$ cat config.mk
export PLATFORM = asap7
export DESIGN_NAME = alu_word_sequencer
export DESIGN_NICKNAME = d
export VERILOG_FILES = /design/src/rtl/alu_word_sequencer.sv
export SDC_FILE = /design/constraint.sdc
export NUM_CORES = 1
export LEC_CHECK = 0
export BUFFER_PORTS_ARGS = -buffer_cell BUFx2_ASAP7_75t_R
export CAP_MARGIN = 30
export CORE_UTILIZATION = 55
export CORNER = TC
export CTS_BUF_LIST = BUFx16f_ASAP7_75t_R
export DETAILED_ROUTE_END_ITERATION = 7
export GPL_TIMING_DRIVEN = 0
export PLACE_DENSITY_LB_ADDON = 0.2
export SETUP_SLACK_MARGIN = 50.0
export SYNTH_ARGS = -nofsm -noshare
export SYNTH_HDL_FRONTEND = slang
export SYNTH_SLANG_ARGS = --single-unit
$ cat constraint.sdc
# times in ps, capacitances in fF
create_clock -name clk -period 360 [get_ports clk]
set_input_delay 72 -clock clk [delete_from_list [all_inputs] [get_ports clk]]
set_output_delay 72 -clock clk [all_outputs]
set_load 1 [all_outputs]
$ cat src/rtl/alu_word_sequencer.sv
// Multi-cycle word ALU sequencer: drives an external 8-bit ALU slice one byte per
// cycle (LSB first), chaining carry, and returns the assembled word and flags.
module alu_word_sequencer #(
  parameter int unsigned NBYTES = 4
) (
  input  logic                  clk,
  input  logic                  rst,
  input  logic                  cmd_valid,
  output logic                  cmd_ready,
  input  logic [2:0]            cmd_op,
  input  logic                  cmd_cin,
  input  logic [8*NBYTES-1:0]   cmd_a,
  input  logic [8*NBYTES-1:0]   cmd_b,
  output logic [2:0]            alu_op,
  output logic [7:0]            alu_a,
  output logic [7:0]            alu_b,
  output logic                  alu_cin,
  input  logic [7:0]            alu_sum,
  input  logic                  alu_cout,
  output logic                  rsp_valid,
  input  logic                  rsp_ready,
  output logic [8*NBYTES-1:0]   rsp_result,
  output logic                  rsp_cout,
  output logic                  rsp_zero,
  output logic                  rsp_ovf
);

  localparam int unsigned W    = 8 * NBYTES;
  localparam int unsigned IDXW = (NBYTES > 1) ? $clog2(NBYTES) : 1;
  localparam logic [IDXW-1:0] LAST_IDX = IDXW'(NBYTES - 1);

  localparam logic [2:0] OP_ADD  = 3'd0;
  localparam logic [2:0] OP_SUB  = 3'd1;
  localparam logic [2:0] OP_RSUB = 3'd2;

  typedef enum logic [1:0] {
    S_IDLE,
    S_ISSUE,
    S_DONE
  } state_e;

  state_e          state_q, state_d;
  logic [2:0]      op_q, op_d;
  logic [W-1:0]    a_q, a_d;
  logic [W-1:0]    b_q, b_d;
  logic [W-1:0]    result_q, result_d;
  logic [IDXW-1:0] idx_q, idx_d;
  logic            carry_q, carry_d;
  logic            cout_q, cout_d;
  logic            zero_q, zero_d;
  logic            ovf_q, ovf_d;

  logic [7:0]      byte_a, byte_b;
  logic            arith;
  logic            sa, sb;

  always_ff @(posedge clk) begin
    if (rst) begin
      state_q <= S_IDLE;
    end else begin
      state_q <= state_d;
    end
  end

  always_comb begin
    state_d = state_q;
    unique case (state_q)
      S_IDLE:  if (cmd_valid) state_d = S_ISSUE;
      S_ISSUE: if (idx_q == LAST_IDX) state_d = S_DONE;
      S_DONE:  if (rsp_ready) state_d = S_IDLE;
      default: state_d = S_IDLE;
    endcase
  end

  // Operand byte select and signed-overflow addend signs for the current byte.
  always_comb begin
    byte_a = '0;
    byte_b = '0;
    for (int unsigned i = 0; i < NBYTES; i++) begin
      if (idx_q == IDXW'(i)) begin
        byte_a = a_q[i*8 +: 8];
        byte_b = b_q[i*8 +: 8];
      end
    end
    arith = (op_q == OP_ADD) || (op_q == OP_SUB) || (op_q == OP_RSUB);
    sa = 1'b0;
    sb = 1'b0;
    unique case (op_q)
      OP_ADD:  begin sa = byte_a[7]; sb = byte_b[7];  end
      OP_SUB:  begin sa = byte_a[7]; sb = ~byte_b[7]; end
      OP_RSUB: begin sa = byte_b[7]; sb = ~byte_a[7]; end
      default: begin sa = 1'b0;      sb = 1'b0;       end
    endcase
  end

  always_comb begin
    op_d     = op_q;
    a_d      = a_q;
    b_d      = b_q;
    result_d = result_q;
    idx_d    = idx_q;
    carry_d  = carry_q;
    cout_d   = cout_q;
    zero_d   = zero_q;
    ovf_d    = ovf_q;
    unique case (state_q)
      S_IDLE: begin
        if (cmd_valid) begin
          op_d     = cmd_op;
          a_d      = cmd_a;
          b_d      = cmd_b;
          carry_d  = (cmd_op == OP_ADD) ? cmd_cin
                                        : ((cmd_op == OP_SUB) || (cmd_op == OP_RSUB));
          idx_d    = '0;
          result_d = '0;
          cout_d   = 1'b0;
          zero_d   = 1'b0;
          ovf_d    = 1'b0;
        end
      end
      S_ISSUE: begin
        for (int unsigned i = 0; i < NBYTES; i++) begin
          if (idx_q == IDXW'(i)) result_d[i*8 +: 8] = alu_sum;
        end
        carry_d = alu_cout;
        if (idx_q == LAST_IDX) begin
          idx_d  = '0;
          cout_d = arith & alu_cout;
          ovf_d  = arith && (sa == sb) && (alu_sum[7] != sa);
          zero_d = (result_d == '0);
        end else begin
          idx_d = idx_q + 1'b1;
        end
      end
      default: ;
    endcase
  end

  always_ff @(posedge clk) begin
    if (rst) begin
      op_q     <= '0;
      a_q      <= '0;
      b_q      <= '0;
      result_q <= '0;
      idx_q    <= '0;
      carry_q  <= 1'b0;
      cout_q   <= 1'b0;
      zero_q   <= 1'b0;
      ovf_q    <= 1'b0;
    end else begin
      op_q     <= op_d;
      a_q      <= a_d;
      b_q      <= b_d;
      result_q <= result_d;
      idx_q    <= idx_d;
      carry_q  <= carry_d;
      cout_q   <= cout_d;
      zero_q   <= zero_d;
      ovf_q    <= ovf_d;
    end
  end

  always_comb begin
    cmd_ready  = (state_q == S_IDLE);
    rsp_valid  = (state_q == S_DONE);
    rsp_result = result_q;
    rsp_cout   = cout_q;
    rsp_zero   = zero_q;
    rsp_ovf    = ovf_q;
    alu_op     = '0;
    alu_a      = '0;
    alu_b      = '0;
    alu_cin    = 1'b0;
    if (state_q == S_ISSUE) begin
      alu_op  = op_q;
      alu_a   = byte_a;
      alu_b   = byte_b;
      alu_cin = carry_q;
    end
  end

endmodule

* Word-level counts from Yosys, hierarchy flattened *
Index checks and enable logic that the tools add are counted.

word-level totals
  register bits after elaboration = 107
  bits in latches = 0
  RAM bits = 0
  memory bits (read-only) = 0
  input port bits = 81
  output and inout bits = 57
  logic and storage cells = 85
  memories = 0

cells by class
  add/sub/neg operators = 1
  multipliers = 0
  divide/modulo/power cells = 0
  magnitude comparators = 0
  equal/unequal tests = 14
  shift operators = 0
  muxes and demuxes = 41
  bitwise gates (word level) = 3
  reductions and logical operators = 16

operators by type and width
  operator             count
  $mux 8               18
  $pmux 32 s2          1
  $logic_not 32->1     1
  $mux 32              1
  $mux 2               5
  $pmux 1 s2           5
  $mux 1               7
  $eq 2x2->1 const B   3
  $eq 3x1->1 const B   2
  $eq 3x2->1 const B   2
  $logic_not 3->1      2
  $pmux 2 s3           1
  $reduce_and 3->1     2
  $eq 2x1->1 const B   2
  $logic_not 2->1      2
  $ne 2x2->1 const B   2
  $pmux 2 s2           1
  $reduce_and 2->1     2
  $logic_or 1x1->1     3
  $mux 3               1
  $pmux 1 s3           1
  $add 2x1->2 const B  1
  $logic_and 1x1->1    2
  $ne 2x1->1 const B   1
  other kinds (6)      7

* Longest topological paths before layout *
Gate-level depths: netlist (run 1).

  depth after elaboration = 12
  gate-level depth with buffers = 8
  mapped depth without buffers = 6

* Least setup slack after synthesis (run 1) *
No wires, ideal clock.

  path type = reg2out
  from = register idx_q[0]
  to = output alu_b[3]
  arrival = 223.3 ps
  data required time = 288.0 ps
  slack = 64.7 ps
  stages on the path, launching flop included = 7
  path buffers = 3
  path through = DFFHQNx1 -> BUFx6f -> BUFx2 -> BUFx2 -> OR2x2 -> OA211x2 -> NOR2x1

on the way
  word-level cells in the longest chain between the ends = 6
  elaborated cells between the ends (all ways) = 9
  those cells by class = 3 x eq/ne; 5 x mux; 1 x reduce/logical

RTL lines
  element                 RTL line  text
  from (decl)             47        logic [IDXW-1:0] idx_q, idx_d;
  from (signal assigned)  155       idx_q <= idx_d;
  $logic_not 2->1         80        if (idx_q == IDXW'(i)) begin
  $mux 8 (3 in a row)     80
  $mux 8 (*)              80
  $mux 8 (*)              174       if (state_q == S_ISSUE) begin
  to (decl)               16        output logic [7:0] alu_b,

Mark *: on every way between the ends. The rest lies on a longest branch, timed or not.

* Worst setup path in the final report (run 1) *
  from = register idx_q[0]
  to = output alu_b[4]

The elaborated chain is that of the path after synthesis.

==> results.cfg, run 1 <==
[status]
status = finished, final reports clean

[power_and_ir_drop]
leakage_uw = 0.0941
p_comb_frac = 0.213
swShare = 0.263
power.density_mw_per_mm2 = 9650
p_sw_uw = 246
ir_worst_vdd_uv = 5050
power.share.clock = 0.360
seq_power_share = 0.427
p_int_uw = 688

[cts]
cts_buffer_depth = 2
cts_hold_buf = 0
cts_tree = done
clock_latency_ps = 48
cts-buffers-inserted = 9
root_buffer = BUFx16f
clkTransAtPathRegs_ps = 13
htreeDepth = 3
cts.sinks = 107

[setup_path]
worstSetupEndpointType = output port
regToRegStartpoint = idx_q[1]
cp-endpoint = alu_b[4]
critical_path_class = reg -> out
required_ps = 288
startpoint_type = register
rrSetupSlack_ps = 73
cp-startpoint = idx_q[0]
path_max_fanout = 9
r2r_end = rsp_zero
arrival_ps = 271
r2r_cells = 9

[layout]
stdcell_count = 862
diodes = 0
nets = 852
syn_to_final_growth_pct = 25.5
drive_gt1_frac = 0.526
regArea_um2 = 31.2
final_cell_area_um2 = 96.7
finish.utilization = 0.708
multi_input_area_um2 = 39.8
fillerInstances = 719
final_common_cell = BUFx2
layout_common_cells = BUFx2, DFFHQNx1, OA211x2, NAND2x1, INVx1

[floorplan]
die_h_um = 13.8
die_w_um = 13.8
design.die.area_um2 = 191
core_um2 = 137
start_util = 0.564
ios = 138
rows = 43

[detailed_routing]
drt_iter0_markers = 116
wl_m2_um = 648
routed_via_density = 7.21
dr_wl_m4_um = 212
drcViolationCount = 0
post_drt_wl_per_cell_um = 2.16
wl_m3_um = 909
ant_nets = 0
routed_wl_um = 1860
dr_total_vias = 6219
drt-pass1-iter-count = 4

[logic_synthesis]
ys_seq_elements = 107
synth_ff_type = DFFHQNx1
postSynthCellCount = 610
ys_async_sr_fraction = 0
synthDistinctLibCells = 31
netlist_area_um2 = 77.1
syn-num-nets = 691
avgSynthCellArea_um2 = 0.126
seq_area_frac_synth = 0.405
yosys_warnings = 1

[global_route]
grt_pass1_wl_um = 2870
grt.overflow.total = 0
grt_start_max_net_pins = 18
grtUsageTotal = 0.118
grt_pass1_vias = 5963

[place]
place_congestion = 0.550
port_buffers = 136
dp_cells = 832
post_dp_cell_area_um2 = 89.5
dp_hpwl_um = 1400

[sta]
period_minus_slack_ps = 343
rsz0062_at_grt = yes
final-setup-viol-count = 0
worst_pin_slew_ps = 64.8
final.setup.tns_ps = 0
skew_ps = 3.42
fmax_mhz = 2920
worst_hold_slack_ps = 45.0
finalHoldViolCount = 0
final_max_slew_viol_count = 0
period_share = 0.953
relSlewSlack = 0.797

[min_path]
holdPathStages = 2
min_path_type = in -> reg

[job]
cap_violations = 0
## worst min-delay path by stage
stage / start / to / slack [ps]
6_report: rst / state_q[1] / 45
5_1_grt: rst / state_q[1] / 44
4_1_cts: rst / state_q[1] / 44
2_1_floorplan: rsp_cout / rsp_cout / 66
3_3_place_gp: rsp_cout / rsp_cout / 66
3_5_place_dp: rsp_cout / rsp_cout / 67
## cells in the mapped netlist, types with 2 or more instances
cell type | count | share of area
OA211x2 | 95 | 0.14
BUFx6f | 2 | 0.0038
AND4x1 | 6 | 0.0079
AO221x1 | 8 | 0.015
AND3x1 | 15 | 0.017
AND5x1 | 5 | 0.0076
OR3x1 | 2 | 0.0023
INVx1 | 58 | 0.033
DFFHQNx1 | 107 | 0.40
INVx4 | 2 | 0.0023
NOR2x1 | 44 | 0.050
BUFx3 | 3 | 0.0034
AOI21x1 | 2 | 0.0030
AO21x1 | 34 | 0.039
AO32x1 | 14 | 0.021
OR2x2 | 26 | 0.030
OA21x2 | 15 | 0.020
BUFx2 | 42 | 0.040
NAND2x1 | 73 | 0.083
AND2x2 | 46 | 0.052
## logic make-up (layout without fill, tap and decap cells)
kind of cell	Yosys count	in the layout	share of synthesized area
flops	107	107	0.405
buf+inv	108	274	0.0830
compound gates	175	175	0.257
simple gates	219	219	0.253
xor+xnor	1	1	0.00208
## stage by stage
step,power [uW],setup WS (ps)
global placement,586,9.38
detailed placement,588,7.60
global route,954,10.8
finish,934,17.0
CTS,932,19.5
floorplan,544,64.7
## timing repair
item / CTS / global route
pin swaps: 8 / 0
cloned: 1 / 1
resized for setup: 51 / 2
setup buffers: 10 / 2
setup endpoints to repair: 17 / 17
## cell type report
type,instances,area share
Inverter,61,0.0288
Clock buffer,10,0.0332
Tap cell,86,0.0259
Sequential cell,107,0.323
Timing Repair Buffer,150,0.121
Clock inverter,6,0.00663
Buffer,47,0.0499
Multi-Input combinational cell,395,0.412
## layer usage
| layer | track usage | share of wire | vias to the layer above |
|---|---|---|---|
| M7 | 0 | 0 | - |
| M4 | 0.0363 | 0.11 | 101 |
| M2 | 0.250 | 0.35 | 3238 |
| M1 | - | - | 2416 |
| M5 | 0.0484 | 0.048 | 0 |
| M6 | 0 | 0 | 0 |
| M3 | 0.239 | 0.49 | 464 |
## worst max-delay path: stages (launching register included)
cell and delay, ps:
DFFHQNx1 59, BUFx6f 28, BUFx12f 23, BUFx12f 20
OR2x2 22, OA211x2 35, NOR2x1 12, BUFx2 20
## registers in the layout (all words and copies together), names as in the netlist
register	flops
a_q	32
b_q	32
rsp_result	32
op_q	3
idx_q	2
state_q	2
carry_q	1
rsp_cout	1
rsp_ovf	1
rsp_zero	1
## power by group through the flow
stage / Combinational [uW] / Clock (uW) / Sequential [uW]
detailed placement: 180 / 0 / 408
global placement: 179 / 0 / 407
finish: 199 / 336 / 399
floorplan: 138 / 0 / 406
CTS: 196 / 337 / 399
global route: 207 / 348 / 399
Power figures use the tool's default switching activity.
==> inputs of run 2 (changes only) <==
--- a/config.mk
+++ b/config.mk
@@ -5,6 +5,7 @@
 export SDC_FILE = /design/constraint.sdc
 export NUM_CORES = 1
 export LEC_CHECK = 0
+export ABC_AREA = 1
 export BUFFER_PORTS_ARGS = -buffer_cell BUFx2_ASAP7_75t_R
 export CAP_MARGIN = 30
 export CORE_UTILIZATION = 55
@@ -12,6 +13,7 @@
 export CTS_BUF_LIST = BUFx16f_ASAP7_75t_R
 export DETAILED_ROUTE_END_ITERATION = 7
 export GPL_TIMING_DRIVEN = 0
+export HOLD_SLACK_MARGIN = 8.0
 export PLACE_DENSITY_LB_ADDON = 0.2
 export SETUP_SLACK_MARGIN = 50.0
 export SYNTH_ARGS = -nofsm -noshare
==> run 2 against run 1 <==
Sequential cell count did not move. Clock skew increased by 0.96 ps. Clock power grew 6.0%. First-iteration DRC count increased by 59%. Critical path type unchanged. Critical endpoint is now alu_a[0]. Largest cell class unchanged. Highest routed layer unchanged.
==> results.cfg, run 2 <==
[status]
status = finished, final reports clean

[cts]
htreeDepth = 3
cts.sinks = 107
cts_buffer_depth = 2
cts_hold_buf = 0
root_buffer = BUFx16f
clkTransAtPathRegs_ps = 13
cts-buffers-inserted = 9
clock_latency_ps = 49
cts_tree = done

[detailed_routing]
dr_total_vias = 6846
drt-pass1-iter-count = 4
drcViolationCount = 0
routed_via_density = 6.60
routed_wl_um = 1960
post_drt_wl_per_cell_um = 1.89
ant_nets = 0
drt_iter0_markers = 185

[layout]
fillerInstances = 837
nets = 1022
drive_gt1_frac = 0.402
finish.utilization = 0.689
final_common_cell = INVx1
layout_common_cells = INVx1, BUFx2, DFFHQNx1, NAND2x1, OA211x2
syn_to_final_growth_pct = 23.3
diodes = 0

[sta]
worst_pin_slew_ps = 61.5
period_share = 0.932
rsz0062_at_grt = yes
fmax_mhz = 2980
final.setup.tns_ps = 0
skew_ps = 4.38
post-route-worst-setup-slack_ps = 24.5
worst_hold_slack_ps = 42.2
final_max_slew_viol_count = 0
period_minus_slack_ps = 335
final-setup-viol-count = 0
finalHoldViolCount = 0
relSlewSlack = 0.808

[setup_path]
critical_path_class = reg -> out
arrival_ps = 263
worstSetupEndpointType = output port
regToRegStartpoint = idx_q[0]
cp-startpoint = idx_q[1]
startpoint_type = register
required_ps = 288
path_max_fanout = 7

[global_route]
top_usage_layer = M2
grt.overflow.total = 0
grtUsageTotal = 0.114
grt_pass1_vias = 6564
m3_usage = 0.235
grt.m4_usage = 0.0287
grt_start_max_net_pins = 18
grt_pass1_wl_um = 3070
use_m2 = 0.252

[job]
cap_violations = 0

[logic_synthesis]
synth_ff_type = DFFHQNx1
post-synth-top-area-cell = DFFHQNx1
synth_top_area_share = 0.361
syn-num-nets = 849
yosys_warnings = 1
postSynthCellCount = 768
seq_area_frac_synth = 0.361
synthTopCellsByCount = INVx1, DFFHQNx1, NAND2x1
netlist_area_um2 = 86.5
ys_seq_elements = 107
synthDistinctLibCells = 24
synth.area.top_cells = DFFHQNx1, NAND2x1, INVx1, OA211x2, NOR2x1
avgSynthCellArea_um2 = 0.113
ys_async_sr_fraction = 0
yosys.cell_count.top_type = INVx1

[power_and_ir_drop]
ir_worst_vdd_uv = 3730
power.total_uw = 946
power.density_mw_per_mm2 = 8870
leakage_uw = 0.105

[floorplan]
die_w_um = 14.5
core_um2 = 155
ios = 138
die_h_um = 14.5
start_util = 0.558
rows = 46
design.die.area_um2 = 211

[place]
place_congestion = 0.568
dp_hpwl_um = 1500
dp_slack_ps = 27.1
port_buffers = 137

[min_path]
worst_hold_startpoint = rst
min_path_type = in -> reg
==> run 2: final timing paths <==
| check | endpoint | slack, ps | cells past startpoint |
|---|---|---|---|
| setup / recovery | alu_a[0] | 25 | 7 |
| hold reg to reg | rsp_cout | 66 | 2 |
| setup reg to reg | rsp_zero | 75 | 12 |
| hold / removal | rsp_result[25] | 42 | 2 |
==> run 2: metrics by stage <==
step | cell area, um^2 | std cells
after global routing | 107 | 1038
final | 107 | 1038
after floorplan | 86.5 | 768
after detailed placement | 99.2 | 997
after global placement | 99.2 | 997
after CTS | 106 | 1032
==> run 2: report_power, final <==
part / leakage, uW / switching [uW] / internal [uW] / total [uW]
Sequential: 0.0240 / 9.21 / 382 / 392
Combinational: 0.0746 / 105 / 93.1 / 198
Clock: 0.00604 / 141 / 215 / 356
==> run 2: per-layer routing <==
metal,part of all wire,up-vias,wire length [um]
M7,0,-,0
M6,0,0,0
M5,0.036,0,71
M4,0.11,82,215
M3,0.49,454,954
M2,0.37,3531,718
M1,-,2779,-
==> run 2: cells by family (layout without fill, tap and decap cells) <==
family          Yosys count  after routing  synth area share
simple gates            220            220             0.231
flops                   107            107             0.361
buf+inv                 235            413             0.143
compound gates          206            206             0.266
==> run 2: final cells by class <==
type                            instances  area, um^2  area share
Clock inverter                          5       0.379     0.00355
Buffer                                 48        4.49      0.0421
Timing Repair Buffer                  162        12.8       0.120
Sequential cell                       107        31.2       0.293
Tap cell                               92        2.68      0.0251
Inverter                              187        8.34      0.0782
Multi-Input combinational cell        426        43.2       0.405
Clock buffer                           11        3.53      0.0331
==> run 2: timing repair <==
action                                  in CTS  in global routing
endpoints found under the setup margin      16                 16
gates cloned                                 1                  0
gates resized for setup                     51                  2
setup buffers                               18                  6
pin swaps                                   16                  8
==> run 2: critical path, stage by stage, from the launching register on <==
cell,delay (ps)
DFFHQNx1,54
BUFx12,29
NOR2x2,16
BUFx6f,24
BUFx6f,21
AO22x1,26
OA21x2,25
BUFx3,18
